The PDK used here is ASAP7 with modified .lib files: the timing, capacitance and power values were changed, while the .lef, .gds and wire RC files are unchanged. All results below are for the modified .lib, and differ from what the original PDK gives.

**src/rtl/ama_riscv_reg_file.sv**
```systemverilog
// RV32I integer register file: x1..x31 with two combinational read ports,
// one synchronous write port and optional same-cycle write forwarding.
module ama_riscv_reg_file #(
  parameter bit          BYPASS_EN = 1'b1,
  parameter logic [31:0] RST_VAL   = 32'h0
) (
  input  logic        clk,
  input  logic        rst,
  input  logic        we,
  input  logic [4:0]  addr_a,
  input  logic [4:0]  addr_b,
  input  logic [4:0]  addr_d,
  input  logic [31:0] data_d,
  output logic [31:0] data_a,
  output logic [31:0] data_b
);

  logic [31:0] regs_q [31:1];
  logic        wr_hit;

  // x0 is hard-wired, so index 0 never writes and never forwards
  assign wr_hit = we & ~rst & (addr_d != 5'd0);

  always_ff @(posedge clk) begin
    if (rst) begin
      for (int i = 1; i < 32; i++) begin
        regs_q[i] <= RST_VAL;
      end
    end else if (wr_hit) begin
      regs_q[addr_d] <= data_d;
    end
  end

  always_comb begin
    data_a = 32'h0;
    if (addr_a != 5'd0) begin
      if (BYPASS_EN && wr_hit && (addr_a == addr_d)) begin
        data_a = data_d;
      end else begin
        data_a = regs_q[addr_a];
      end
    end
  end

  always_comb begin
    data_b = 32'h0;
    if (addr_b != 5'd0) begin
      if (BYPASS_EN && wr_hit && (addr_b == addr_d)) begin
        data_b = data_d;
      end else begin
        data_b = regs_q[addr_b];
      end
    end
  end

endmodule
```
**config.mk**
```make
export PLATFORM = asap7
export DESIGN_NAME = ama_riscv_reg_file
export DESIGN_NICKNAME = d
export VERILOG_FILES = /design/src/rtl/ama_riscv_reg_file.sv
export SDC_FILE = /design/constraint.sdc
export NUM_CORES = 2
export LEC_CHECK = 0
export BUFFER_PORTS_ARGS = -buffer_cell BUFx2_ASAP7_75t_R
export CAP_MARGIN = 20
export CORE_MARGIN = 0.75
export CORE_UTILIZATION = 35
export CORNER = WC
export CTS_CLUSTER_SIZE = 10
export DETAILED_ROUTE_END_ITERATION = 16
export HOLD_SLACK_MARGIN = 8.0
export PLACE_DENSITY = 0.49
export SETUP_SLACK_MARGIN = 15.0
export SLEW_MARGIN = 20
export SYNTH_ARGS = -nofsm -noshare
export SYNTH_HDL_FRONTEND = slang
export SYNTH_SLANG_ARGS = --single-unit
export WC_NLDM_LIB_FILES = /design/modified/asap7sc7p5t_AO_RVT_SS_nldm_211120.lib /design/modified/asap7sc7p5t_INVBUF_RVT_SS_nldm_220122.lib /design/modified/asap7sc7p5t_OA_RVT_SS_nldm_211120.lib /design/modified/asap7sc7p5t_SIMPLE_RVT_SS_nldm_211120.lib /design/modified/asap7sc7p5t_SEQ_RVT_SS_nldm_220123.lib
```
**constraint.sdc**
```tcl
# times in ps, capacitances in fF
create_clock -name clk -period 420 [get_ports clk]
set_input_delay 21 -clock clk [delete_from_list [all_inputs] [get_ports clk]]
set_output_delay 21 -clock clk [all_outputs]
set_load 5 [all_outputs]
```
**asap7_excerpts/config.mk**
```make
# Some lines of asap7/config.mk
# A value set with ?= is a default, which the design's own settings replace.
export DONT_USE_CELLS          = *x1p*_ASAP7* *xp*_ASAP7*
export DONT_USE_CELLS          += SDF* ICG*
export PLACE_DENSITY ?= 0.60
export MIN_ROUTING_LAYER       ?= M2
export MIN_CLK_ROUTING_LAYER   ?= M4
export MAX_ROUTING_LAYER       ?= M7
```
**asap7_excerpts/tech.lef**
```lef
# Some lines of asap7/lef/asap7_tech_1x_201209.lef
LAYER M2
  TYPE ROUTING ;
  DIRECTION HORIZONTAL ;
  WIDTH 0.018 ;
  PITCH 0.045 0.036 ;
END M2
LAYER M3
  TYPE ROUTING ;
  DIRECTION VERTICAL ;
  PITCH 0.036 ;
  WIDTH 0.018 ;
END M3
LAYER M4
  TYPE ROUTING ;
  DIRECTION HORIZONTAL ;
  PITCH 0.048 ;
  WIDTH 0.024 ;
END M4
LAYER M5
  TYPE ROUTING ;
  DIRECTION VERTICAL ;
  PITCH 0.048 ;
  WIDTH 0.024 ;
END M5
LAYER M6
  TYPE ROUTING ;
  DIRECTION HORIZONTAL ;
  PITCH 0.064 ;
  WIDTH 0.032 ;
END M6
LAYER M7
  TYPE ROUTING ;
  DIRECTION VERTICAL ;
  PITCH 0.064 ;
  WIDTH 0.032 ;
  TYPE ROUTING ;
  DIRECTION VERTICAL ;
END M7
# Some lines of asap7/lef/asap7sc7p5t_28_R_1x_220121a.lef
SITE asap7sc7p5t
  CLASS CORE ;
  SIZE 0.054 BY 0.270 ;
END asap7sc7p5t
```
**asap7_excerpts/setRC.tcl**
```tcl
# Some lines of asap7/setRC.tcl
# kohm/um and fF/um, for estimates until the routed wires are extracted.
set_layer_rc -layer M2 -resistance 4.62311E-02 -capacitance 1.84542E-01
set_layer_rc -layer M3 -resistance 3.63251E-02 -capacitance 1.53955E-01
set_layer_rc -layer M4 -resistance 2.03083E-02 -capacitance 1.89434E-01
set_layer_rc -layer M5 -resistance 1.93005E-02 -capacitance 1.71593E-01
set_layer_rc -layer M6 -resistance 1.18619E-02 -capacitance 1.76146E-01
set_layer_rc -layer M7 -resistance 1.25311E-02 -capacitance 1.47030E-01
set_wire_rc -signal -resistance 3.23151E-02 -capacitance 1.73323E-01
set_wire_rc -clock -resistance 5.13971E-02 -capacitance 1.44549E-01
```
**asap7_excerpts/modified/cells.lib**
```liberty
/* modified .lib (not the original values) */
/* An excerpt, not the whole library; the values are the modified ones that the flow read. It holds,
   for a selection of cell families, the type with the most instances after synthesis. Some cells of
   the worst setup path after layout are included. Some of that path's arcs have their delay table,
   with only the index points near the path's slews and loads. Where several tables fit an arc's
   edges, the slowest sets its delay; tables that set no delay on this path are left out. The other
   tables are samples, cut to their first index points. All files have the units and conditions of
   the first. Everything else is left out. */
/* /design/modified/asap7sc7p5t_AO_RVT_SS_nldm_211120.lib (modified) */
library (asap7sc7p5t_AO_RVT_SS_nldm_211120) {
  delay_model : table_lookup;
  capacitive_load_unit (1,ff);
  leakage_power_unit : "1pW";
  time_unit : "1ps";
  voltage_unit : "1V";
  nom_voltage : 0.63;
  lu_table_template (delay_template_7x7_x1) {
    variable_1 : input_net_transition;
    variable_2 : total_output_net_capacitance;
  }
  cell (AO21x1_ASAP7_75t_R) {
    area : 0.08748;
    leakage_power () {
      value : 1372.19;
    }
    pin (Y) {
      direction : output;
      function : "(A1 * A2) + (B)";
      max_capacitance : 46.08;
      timing () {
        related_pin : "A1";
        timing_sense : positive_unate;
        timing_type : combinational;
        cell_rise (delay_template_7x7_x1) {
          index_1 ("5, 10");
          index_2 ("0.72, 1.44");
          values ( \
            "12.0199, 14.5776", \
            "12.635, 15.1943" \
          );
        }
      }
    }
    pin (A1) {
      direction : input;
      capacitance : 0.442475;
      rise_capacitance : 0.442475;
      fall_capacitance : 0.436072;
    }
    pin (A2) {
      direction : input;
      capacitance : 0.454297;
      rise_capacitance : 0.454092;
      fall_capacitance : 0.454297;
    }
    pin (B) {
      direction : input;
      capacitance : 0.455061;
      rise_capacitance : 0.451793;
      fall_capacitance : 0.455061;
    }
  }
}
/* /design/modified/asap7sc7p5t_INVBUF_RVT_SS_nldm_220122.lib (modified) */
library (asap7sc7p5t_INVBUF_RVT_SS_nldm_211120) {
  lu_table_template (delay_template_7x7_x1) {
    variable_1 : input_net_transition;
    variable_2 : total_output_net_capacitance;
  }
  power_lut_template (power_template_7x7_x1) {
    variable_1 : input_transition_time;
    variable_2 : total_output_net_capacitance;
  }
  cell (BUFx2_ASAP7_75t_R) {
    area : 0.0729;
    leakage_power () {
      value : 1056.1;
    }
    pin (Y) {
      direction : output;
      function : "A";
      max_capacitance : 92.16;
      internal_power () {
        related_pin : "A";
        rise_power (power_template_7x7_x1) {
          index_1 ("5, 10, 20");
          index_2 ("1.44, 2.88");
          values ( \
            "0.142411, 0.148898", \
            "0.140443, 0.146712", \
            "0.136111, 0.141423" \
          );
        }
      }
    }
    pin (A) {
      direction : input;
      capacitance : 0.541955;
      rise_capacitance : 0.541955;
      fall_capacitance : 0.541821;
    }
  }
  cell (BUFx6f_ASAP7_75t_R) {
    area : 0.1458;
    pin (Y) {
      direction : output;
      function : "A";
      max_capacitance : 184.32;
      timing () {
        related_pin : "A";
        timing_sense : positive_unate;
        timing_type : combinational;
        cell_fall (delay_template_7x7_x1) {
          index_1 ("40, 80, 160");
          index_2 ("2.88, 5.76");
          values ( \
            "19.272, 21.1119", \
            "24.7432, 26.7215", \
            "31.9607, 34.1465" \
          );
        }
      }
    }
    pin (A) {
      direction : input;
      capacitance : 1.19759;
      rise_capacitance : 1.19759;
      fall_capacitance : 1.19628;
    }
  }
  cell (BUFx8_ASAP7_75t_R) {
    area : 0.17496;
    pin (Y) {
      direction : output;
      function : "A";
      max_capacitance : 368.64;
      timing () {
        related_pin : "A";
        timing_sense : positive_unate;
        timing_type : combinational;
        cell_fall (delay_template_7x7_x1) {
          index_1 ("5, 10, 20");
          index_2 ("11.52, 23.04");
          values ( \
            "23.2005, 28.0002", \
            "24.1293, 28.9172", \
            "26.0359, 30.842" \
          );
        }
      }
    }
    pin (A) {
      direction : input;
      capacitance : 0.851507;
      rise_capacitance : 0.851507;
      fall_capacitance : 0.850892;
    }
  }
  cell (INVx1_ASAP7_75t_R) {
    area : 0.04374;
    leakage_power () {
      value : 728.373;
    }
    pin (Y) {
      direction : output;
      function : "!A";
      max_capacitance : 46.08;
      timing () {
        related_pin : "A";
        timing_sense : negative_unate;
        timing_type : combinational;
        cell_rise (delay_template_7x7_x1) {
          index_1 ("5, 10, 20");
          index_2 ("0.72, 1.44, 2.88");
          values ( \
            "8.64435, 12.7223, 20.7745", \
            "10.1838, 14.2898, 22.3513", \
            "13.2327, 17.4251, 25.5046" \
          );
        }
      }
    }
    pin (A) {
      direction : input;
      capacitance : 0.71767;
      rise_capacitance : 0.71767;
      fall_capacitance : 0.716859;
    }
  }
}
/* /design/modified/asap7sc7p5t_OA_RVT_SS_nldm_211120.lib (modified) */
library (asap7sc7p5t_OA_RVT_SS_nldm_211120) {
  lu_table_template (delay_template_7x7_x1) {
    variable_1 : input_net_transition;
    variable_2 : total_output_net_capacitance;
  }
  power_lut_template (power_template_7x7_x1) {
    variable_1 : input_transition_time;
    variable_2 : total_output_net_capacitance;
  }
  cell (OA211x2_ASAP7_75t_R) {
    area : 0.11664;
    pin (Y) {
      direction : output;
      function : "(A1 * B * C) + (A2 * B * C)";
      max_capacitance : 92.16;
      timing () {
        related_pin : "C";
        timing_sense : positive_unate;
        timing_type : combinational;
        when : "(A1 * A2 * B)";
        cell_fall (delay_template_7x7_x1) {
          index_1 ("80, 160, 320");
          index_2 ("1.44, 2.88, 5.76");
          values ( \
            "67.0159, 72.02, 80.0017", \
            "88.4261, 93.8255, 102.113", \
            "118.935, 125, 134.186" \
          );
        }
      }
    }
    pin (A1) {
      direction : input;
      capacitance : 0.434417;
      rise_capacitance : 0.432052;
      fall_capacitance : 0.434417;
    }
    pin (A2) {
      direction : input;
      capacitance : 0.462147;
      rise_capacitance : 0.462147;
      fall_capacitance : 0.461715;
    }
    pin (B) {
      direction : input;
      capacitance : 0.350344;
      rise_capacitance : 0.350344;
      fall_capacitance : 0.345538;
    }
    pin (C) {
      direction : input;
      capacitance : 0.36015;
      rise_capacitance : 0.36015;
      fall_capacitance : 0.353538;
    }
  }
  cell (OA21x2_ASAP7_75t_R) {
    area : 0.10206;
    leakage_power () {
      value : 1547.32;
    }
    pin (Y) {
      direction : output;
      function : "(A1 * B) + (A2 * B)";
      max_capacitance : 92.16;
      timing () {
        related_pin : "A2";
        timing_sense : positive_unate;
        timing_type : combinational;
        cell_fall (delay_template_7x7_x1) {
          index_1 ("5, 10, 20");
          index_2 ("1.44, 2.88, 5.76");
          values ( \
            "29.4469, 33.7304, 40.7517", \
            "30.3843, 34.6726, 41.7107", \
            "32.6002, 36.8926, 43.9257" \
          );
        }
      }
      internal_power () {
        related_pin : "B";
        when : "(!A1 * A2)";
        rise_power (power_template_7x7_x1) {
          index_1 ("5, 10, 20");
          index_2 ("1.44, 2.88, 5.76");
          values ( \
            "0.0963578, 0.100591, 0.104534", \
            "0.0950096, 0.0990934, 0.103105", \
            "0.0927325, 0.0964306, 0.100437" \
          );
        }
      }
    }
    pin (A1) {
      direction : input;
      capacitance : 0.492485;
      rise_capacitance : 0.487998;
      fall_capacitance : 0.492485;
    }
    pin (A2) {
      direction : input;
      capacitance : 0.521207;
      rise_capacitance : 0.521207;
      fall_capacitance : 0.520459;
    }
    pin (B) {
      direction : input;
      capacitance : 0.510344;
      rise_capacitance : 0.510344;
      fall_capacitance : 0.504525;
    }
  }
}
/* /design/modified/asap7sc7p5t_SIMPLE_RVT_SS_nldm_211120.lib (modified) */
library (asap7sc7p5t_SIMPLE_RVT_SS_nldm_211120) {
  lu_table_template (delay_template_7x7_x1) {
    variable_1 : input_net_transition;
    variable_2 : total_output_net_capacitance;
  }
  cell (AND2x2_ASAP7_75t_R) {
    area : 0.08748;
    leakage_power () {
      value : 1377.66;
    }
    pin (Y) {
      direction : output;
      function : "(A * B)";
      max_capacitance : 92.16;
    }
    pin (A) {
      direction : input;
      capacitance : 0.465396;
      rise_capacitance : 0.465396;
      fall_capacitance : 0.45464;
    }
    pin (B) {
      direction : input;
      capacitance : 0.510004;
      rise_capacitance : 0.509484;
      fall_capacitance : 0.510004;
    }
  }
  cell (AND3x1_ASAP7_75t_R) {
    area : 0.08748;
    pin (Y) {
      direction : output;
      function : "(A * B * C)";
      max_capacitance : 46.08;
      timing () {
        related_pin : "B";
        timing_sense : positive_unate;
        timing_type : combinational;
        cell_fall (delay_template_7x7_x1) {
          index_1 ("10, 20");
          index_2 ("0.72, 1.44");
          values ( \
            "21.6539, 25.423", \
            "25.0924, 28.8693" \
          );
        }
      }
    }
    pin (A) {
      direction : input;
      capacitance : 0.570615;
      rise_capacitance : 0.568928;
      fall_capacitance : 0.570615;
    }
    pin (B) {
      direction : input;
      capacitance : 0.531578;
      rise_capacitance : 0.531578;
      fall_capacitance : 0.522063;
    }
    pin (C) {
      direction : input;
      capacitance : 0.530757;
      rise_capacitance : 0.530757;
      fall_capacitance : 0.519403;
    }
  }
  cell (NAND2x1_ASAP7_75t_R) {
    area : 0.08748;
    leakage_power () {
      value : 662.935;
    }
    pin (Y) {
      direction : output;
      function : "(!A) + (!B)";
      max_capacitance : 46.08;
      timing () {
        related_pin : "A";
        timing_sense : negative_unate;
        timing_type : combinational;
        cell_rise (delay_template_7x7_x1) {
          index_1 ("5, 10, 20");
          index_2 ("0.72, 1.44, 2.88");
          values ( \
            "13.4356, 17.6959, 26.0369", \
            "14.9114, 19.2082, 27.5839", \
            "18.0868, 22.3575, 30.7334" \
          );
        }
      }
    }
    pin (A) {
      direction : input;
      capacitance : 1.04514;
      rise_capacitance : 1.04514;
      fall_capacitance : 1.00843;
    }
    pin (B) {
      direction : input;
      capacitance : 1.04462;
      rise_capacitance : 1.04452;
      fall_capacitance : 1.04462;
    }
  }
  cell (NOR2x1_ASAP7_75t_R) {
    area : 0.08748;
    leakage_power () {
      value : 1284.9;
    }
    pin (Y) {
      direction : output;
      function : "(!A * !B)";
      max_capacitance : 46.08;
      timing () {
        related_pin : "A";
        timing_sense : negative_unate;
        timing_type : combinational;
        cell_rise (delay_template_7x7_x1) {
          index_1 ("5, 10, 20");
          index_2 ("0.72, 1.44");
          values ( \
            "8.64571, 11.5288", \
            "9.65762, 12.5621", \
            "11.4094, 14.3355" \
          );
        }
      }
    }
    pin (A) {
      direction : input;
      capacitance : 0.987215;
      rise_capacitance : 0.958747;
      fall_capacitance : 0.987215;
    }
    pin (B) {
      direction : input;
      capacitance : 1.00344;
      rise_capacitance : 1.00344;
      fall_capacitance : 1.00163;
    }
  }
  cell (OR3x1_ASAP7_75t_R) {
    area : 0.08748;
    leakage_power () {
      value : 949.375;
    }
    pin (Y) {
      direction : output;
      function : "(A) + (B) + (C)";
      max_capacitance : 46.08;
      timing () {
        related_pin : "C";
        timing_sense : positive_unate;
        timing_type : combinational;
        cell_fall (delay_template_7x7_x1) {
          index_1 ("20, 40, 80");
          index_2 ("0.72, 1.44");
          values ( \
            "37.0318, 41.4486", \
            "39.9692, 44.3807", \
            "44.6893, 49.2734" \
          );
        }
      }
    }
    pin (A) {
      direction : input;
      capacitance : 0.61508;
      rise_capacitance : 0.61508;
      fall_capacitance : 0.614252;
    }
    pin (B) {
      direction : input;
      capacitance : 0.572211;
      rise_capacitance : 0.564826;
      fall_capacitance : 0.572211;
    }
    pin (C) {
      direction : input;
      capacitance : 0.572795;
      rise_capacitance : 0.562789;
      fall_capacitance : 0.572795;
    }
  }
  cell (XNOR2x2_ASAP7_75t_R) {
    area : 0.16038;
    leakage_power () {
      value : 2033.58;
    }
    pin (Y) {
      direction : output;
      function : "(A * B) + (!A * !B)";
      max_capacitance : 92.16;
      timing () {
        related_pin : "A";
        timing_sense : positive_unate;
        timing_type : combinational;
        when : "B";
        cell_rise (delay_template_7x7_x1) {
          index_1 ("5, 10, 20");
          index_2 ("1.44, 2.88, 5.76");
          values ( \
            "27.0698, 32.0655, 40.6972", \
            "28.1932, 33.1907, 41.8233", \
            "30.4073, 35.3957, 44.031" \
          );
        }
      }
    }
    pin (A) {
      direction : input;
      capacitance : 0.902191;
      rise_capacitance : 0.901377;
      fall_capacitance : 0.902191;
    }
    pin (B) {
      direction : input;
      capacitance : 0.858791;
      rise_capacitance : 0.858791;
      fall_capacitance : 0.773648;
    }
  }
}
/* /design/modified/asap7sc7p5t_SEQ_RVT_SS_nldm_220123.lib (modified) */
library (asap7sc7p5t_SEQ_RVT_SS_nldm_220123) {
  lu_table_template (delay_template_7x7) {
    variable_1 : input_net_transition;
    variable_2 : total_output_net_capacitance;
  }
  power_lut_template (passive_power_template_7x1) {
    variable_1 : input_transition_time;
  }
  cell (DFFHQNx1_ASAP7_75t_R) {
    area : 0.2916;
    leakage_power () {
      value : 1888.94;
    }
    pin (QN) {
      direction : output;
      function : "IQN";
      max_capacitance : 46.08;
      timing () {
        related_pin : "CLK";
        timing_sense : non_unate;
        timing_type : rising_edge;
        cell_rise (delay_template_7x7) {
          index_1 ("5, 10, 20");
          index_2 ("0.72, 1.44");
          values ( \
            "64.7599, 71.9426", \
            "66.4585, 73.6363", \
            "69.9179, 77.0911" \
          );
        }
      }
    }
    pin (CLK) {
      direction : input;
      capacitance : 0.397508;
      rise_capacitance : 0.397445;
      fall_capacitance : 0.397508;
      internal_power () {
        when : "(!D * !QN)";
        fall_power (passive_power_template_7x1) {
          index_1 ("5, 10, 20");
          values ( \
            "0.38812, 0.386311, 0.382788" \
          );
        }
      }
    }
    pin (D) {
      direction : input;
      capacitance : 0.467006;
      rise_capacitance : 0.467006;
      fall_capacitance : 0.461605;
    }
    ff (IQN,IQNN) {
      clocked_on : "CLK";
      next_state : "!D";
    }
  }
}
```
# results with the modified .lib
# Cells and area after synthesis, for the excerpt's cell types
# synth_cell_usage
cell	count	total_area_um2
OA21x2	1203	122.778
DFFHQNx1	992	289.267
BUFx2	791	57.664
OA211x2	686	80.015
NAND2x1	633	55.375
INVx1	578	25.282
AO21x1	435	38.054
NOR2x1	251	21.957
OR3x1	91	7.961
AND2x2	72	6.299
AND3x1	63	5.511
XNOR2x2	10	1.604
BUFx6f	5	0.729
types not in the excerpt (25)	1515	186.916
total	7325	899.411

# Slew, load and delay along the final worst setup path
# With extracted wires. A load is pins plus wire; the timer also models wire resistance, so a delay can differ from the table's value at that load.
# layout_launch
path_type	input to output
port_arrival_ps	21.0
# layout_path_arcs
cell	arc	edges	input_wire_delay_ps	in_slew_ps	output_load_fF	arc_delay_ps
BUFx8	A->Y	fall->fall	0.1	0.2	21.44	22.6
BUFx5	A->Y	fall->fall	5.3	30.5	65.68	32.6
OA211x2	C->Y	fall->fall	81.4	258.5	0.63	103.9
OR3x1	C->Y	fall->fall	0.0	23.7	0.79	38.0
AND3x1	B->Y	fall->fall	0.1	16.6	0.55	23.0
OA21x2	A2->Y	fall->fall	0.0	11.9	0.58	28.2
OA22x2	B2->Y	fall->fall	0.0	10.9	6.48	44.4
BUFx6f	A->Y	fall->fall	5.8	42.2	5.25	20.8
# layout_capture
t_arrival_ps	428.0
required_ps	399.0
slack_ps	-29.0

# results with the modified .lib
==> reports/results.ini <==
[drt]
wl_um=34000
route.m3.wl_um=16300
vias=77584
wl_per_cell_um=4.31
vias_per_cell=9.82
ant_nets=0
drc=0
wl_m2_um=12900
firstDrtPassIters=4
drt_iter0_markers=2096
wl_m4_um=4150

[synthesis]
async_flop_share=0
ys_ff_latch=992
synth_comb_area_leader=compound AO/OA/AOI/OAI gates
yosys-top-cells-count=OA21x2, DFFHQNx1, BUFx2
synthFlopType=DFFHQNx1
syn_area_um2=899
synth_area_leaders=DFFHQNx1, OA21x2, OA211x2
synthSimpleGateAreaFrac=0.122
yosysTopAreaCell=DFFHQNx1
synth-compound-area-share=0.450
synth.distinct_cells=38
ys_warn_count=2
synth_most_common_cell=OA21x2
synthCells=7325
yosys.area_share.adder=0
syn-num-nets=7375
synth_top_cell_area_share=0.322
synthXorXnorAreaFrac=0.00178
syn_avg_cell_area_um2=0.123
yosysSeqAreaShare=0.322

[die]
io_pins=114
coreArea_um2=2560
fp.dieW_um=52.2
die_y_um=52.2
die_area_um2=2720
rows=187
initial_core_util=0.352

[clock_network]
cts_made_buffers=109
clock-root-buffer=BUFx16f
cts_htree_levels=3
clockBufferDepth=3
clock_latency_ps=77
cts_tree=built
numClockSinks=992
clk_pin_slew_worst_paths_ps=9

[global_routing]
grt_overflow=0
grt_max_degree=157
grt_pass1_wl_um=45700
grt_use_total=0.144
grt_pass1_vias=61852

[timing]
post-route-period-util=1.07
fin_skew_ps=0
min_period_ps=449
hold_viol=0
setup_viol=6
worst_pin_slew_ps=275
slew_headroom=0.140
timing.fmax_ghz=2.23
slew_violations=0
fin_ws_ps=-29.0
rsz0062_at_grt=true

[critical_path]
start_kind=input pin
crit_required_ps=399
crit_path_end_kind=output pin
path_class=in2out
cp.arrival_ps=428
worstPathMaxFanout=74

[placed_design]
dp_slack_ps=32.2
dpl_cell_area_um2=897
hpwl_um=20700
portBuffers=113
place_congestion=0.586

[hold_path]
hp-class=in2reg

[layout]
largest_reg_flops=992
drive_above_1_share=0.423
syn2layout_area_growth_pct=8.29
largestRegisters=regs_q: 992 flops
seq_area_um2=289
final_nets=7381
multi_input_area_um2=516
fillCellCount=12275
regMostFlops=regs_q
antenna_cells=0
stdcell_area_um2=974

[outcome]
outcome=finished, violations left
violations=setup timing

[power]
cellPowerDensity_nw_per_um2=5980
fin_total_pwr_mw=5.83
ir_drop_uv=3640
leakage_nw=9370

[flow_run]
drv_cap=0

==> report_power, final <==
part,internal (mW),switching (mW)
combinational,0.284,0.511
clock,2.11,0.915
sequential,1.97,0.0232
total,4.37,1.45
==> cell families (layout without fill, tap and decap cells) <==
logic type / count (synthesis) / in the layout
and+or+nand+nor: 1238 / 1238
buffers and inverters: 1481 / 1491
xor gates and xnor gates: 10 / 10
DFF: 992 / 992
AOI/OAI and AO/OA: 3604 / 3604
==> final cells by class <==
| type | count | area share |
|---|---|---|
| multi-input combinational | 4852 | 0.530 |
| sequential | 992 | 0.297 |
| timing repair buffer | 795 | 0.0792 |
| clock buffer | 111 | 0.0488 |
| inverter | 581 | 0.0267 |
| tap | 563 | 0.0169 |
| clock inverter | 4 | 0.00127 |
==> critical path, cell delays in order <==
cell and delay, ps:
BUFx8 23, BUFx5 33, OA211x2 104, OR3x1 38, AND3x1 23, OA21x2 28, OA22x2 44, BUFx6f 21
==> cells in the final DEF (no fill, tap or decap), drive strengths merged, types with 8 or more instances in the layout <==
master	count
OR3	91
OR4	42
OA31	8
OR2	73
XNOR2	10
OA22	20
INV	582
AO221	91
OA33	34
AO211	23
BUF	906
AOI211	59
AND2	73
AO21	435
AO32	353
OA211	686
DFFHQN	992
AOI21	8
NOR2	251
OA221	31
AND3	63
NAND2	638
OAI21	648
OA21	1203
==> per-stage QoR <==
step / instances / util / setup TNS, ps / hold slack, ps
5_1_grt: 7898 / 0.381 / -233 / 12.8
3_3_place_gp: 7488 / 0.351 / 0 / 64.3
6_report: 7898 / 0.381 / -59.5 / 13.9
4_1_cts: 7864 / 0.379 / -378 / 8.02
3_5_place_dp: 7490 / 0.351 / 0 / 64.3
2_1_floorplan: 7325 / - / 0 / 32.5
==> layer usage <==
metal  track usage  vias up  share of wire
M3           0.292     6050           0.48
M7               0        -       0.000088
M5          0.0185        7          0.019
M4          0.0428      518           0.12
M2           0.344    44779           0.38
M6               0        3        0.00018
M1               -    26227              -
==> what timing repair did <==
action	in CTS	in global routing
hold endpoints to repair	992	14
setup endpoints to repair	55	61
setup buffers	168	24
hold buffers	91	3
pin swaps	106	44
resized for setup	96	4
==> worst paths after layout <==
kind / start / depth (start not counted) / endpoint / slack, ps
hold / removal: rst / 5 / regs_q[21][9] / 14
hold reg to reg: regs_q[1][10] / 2 / regs_q[1][10] / 87
setup / recovery: addr_b[0] / 8 / data_b[10] / -29
setup reg to reg: regs_q[31][25] / 5 / regs_q[31][25] / 240
Power figures use the tool's default switching activity.
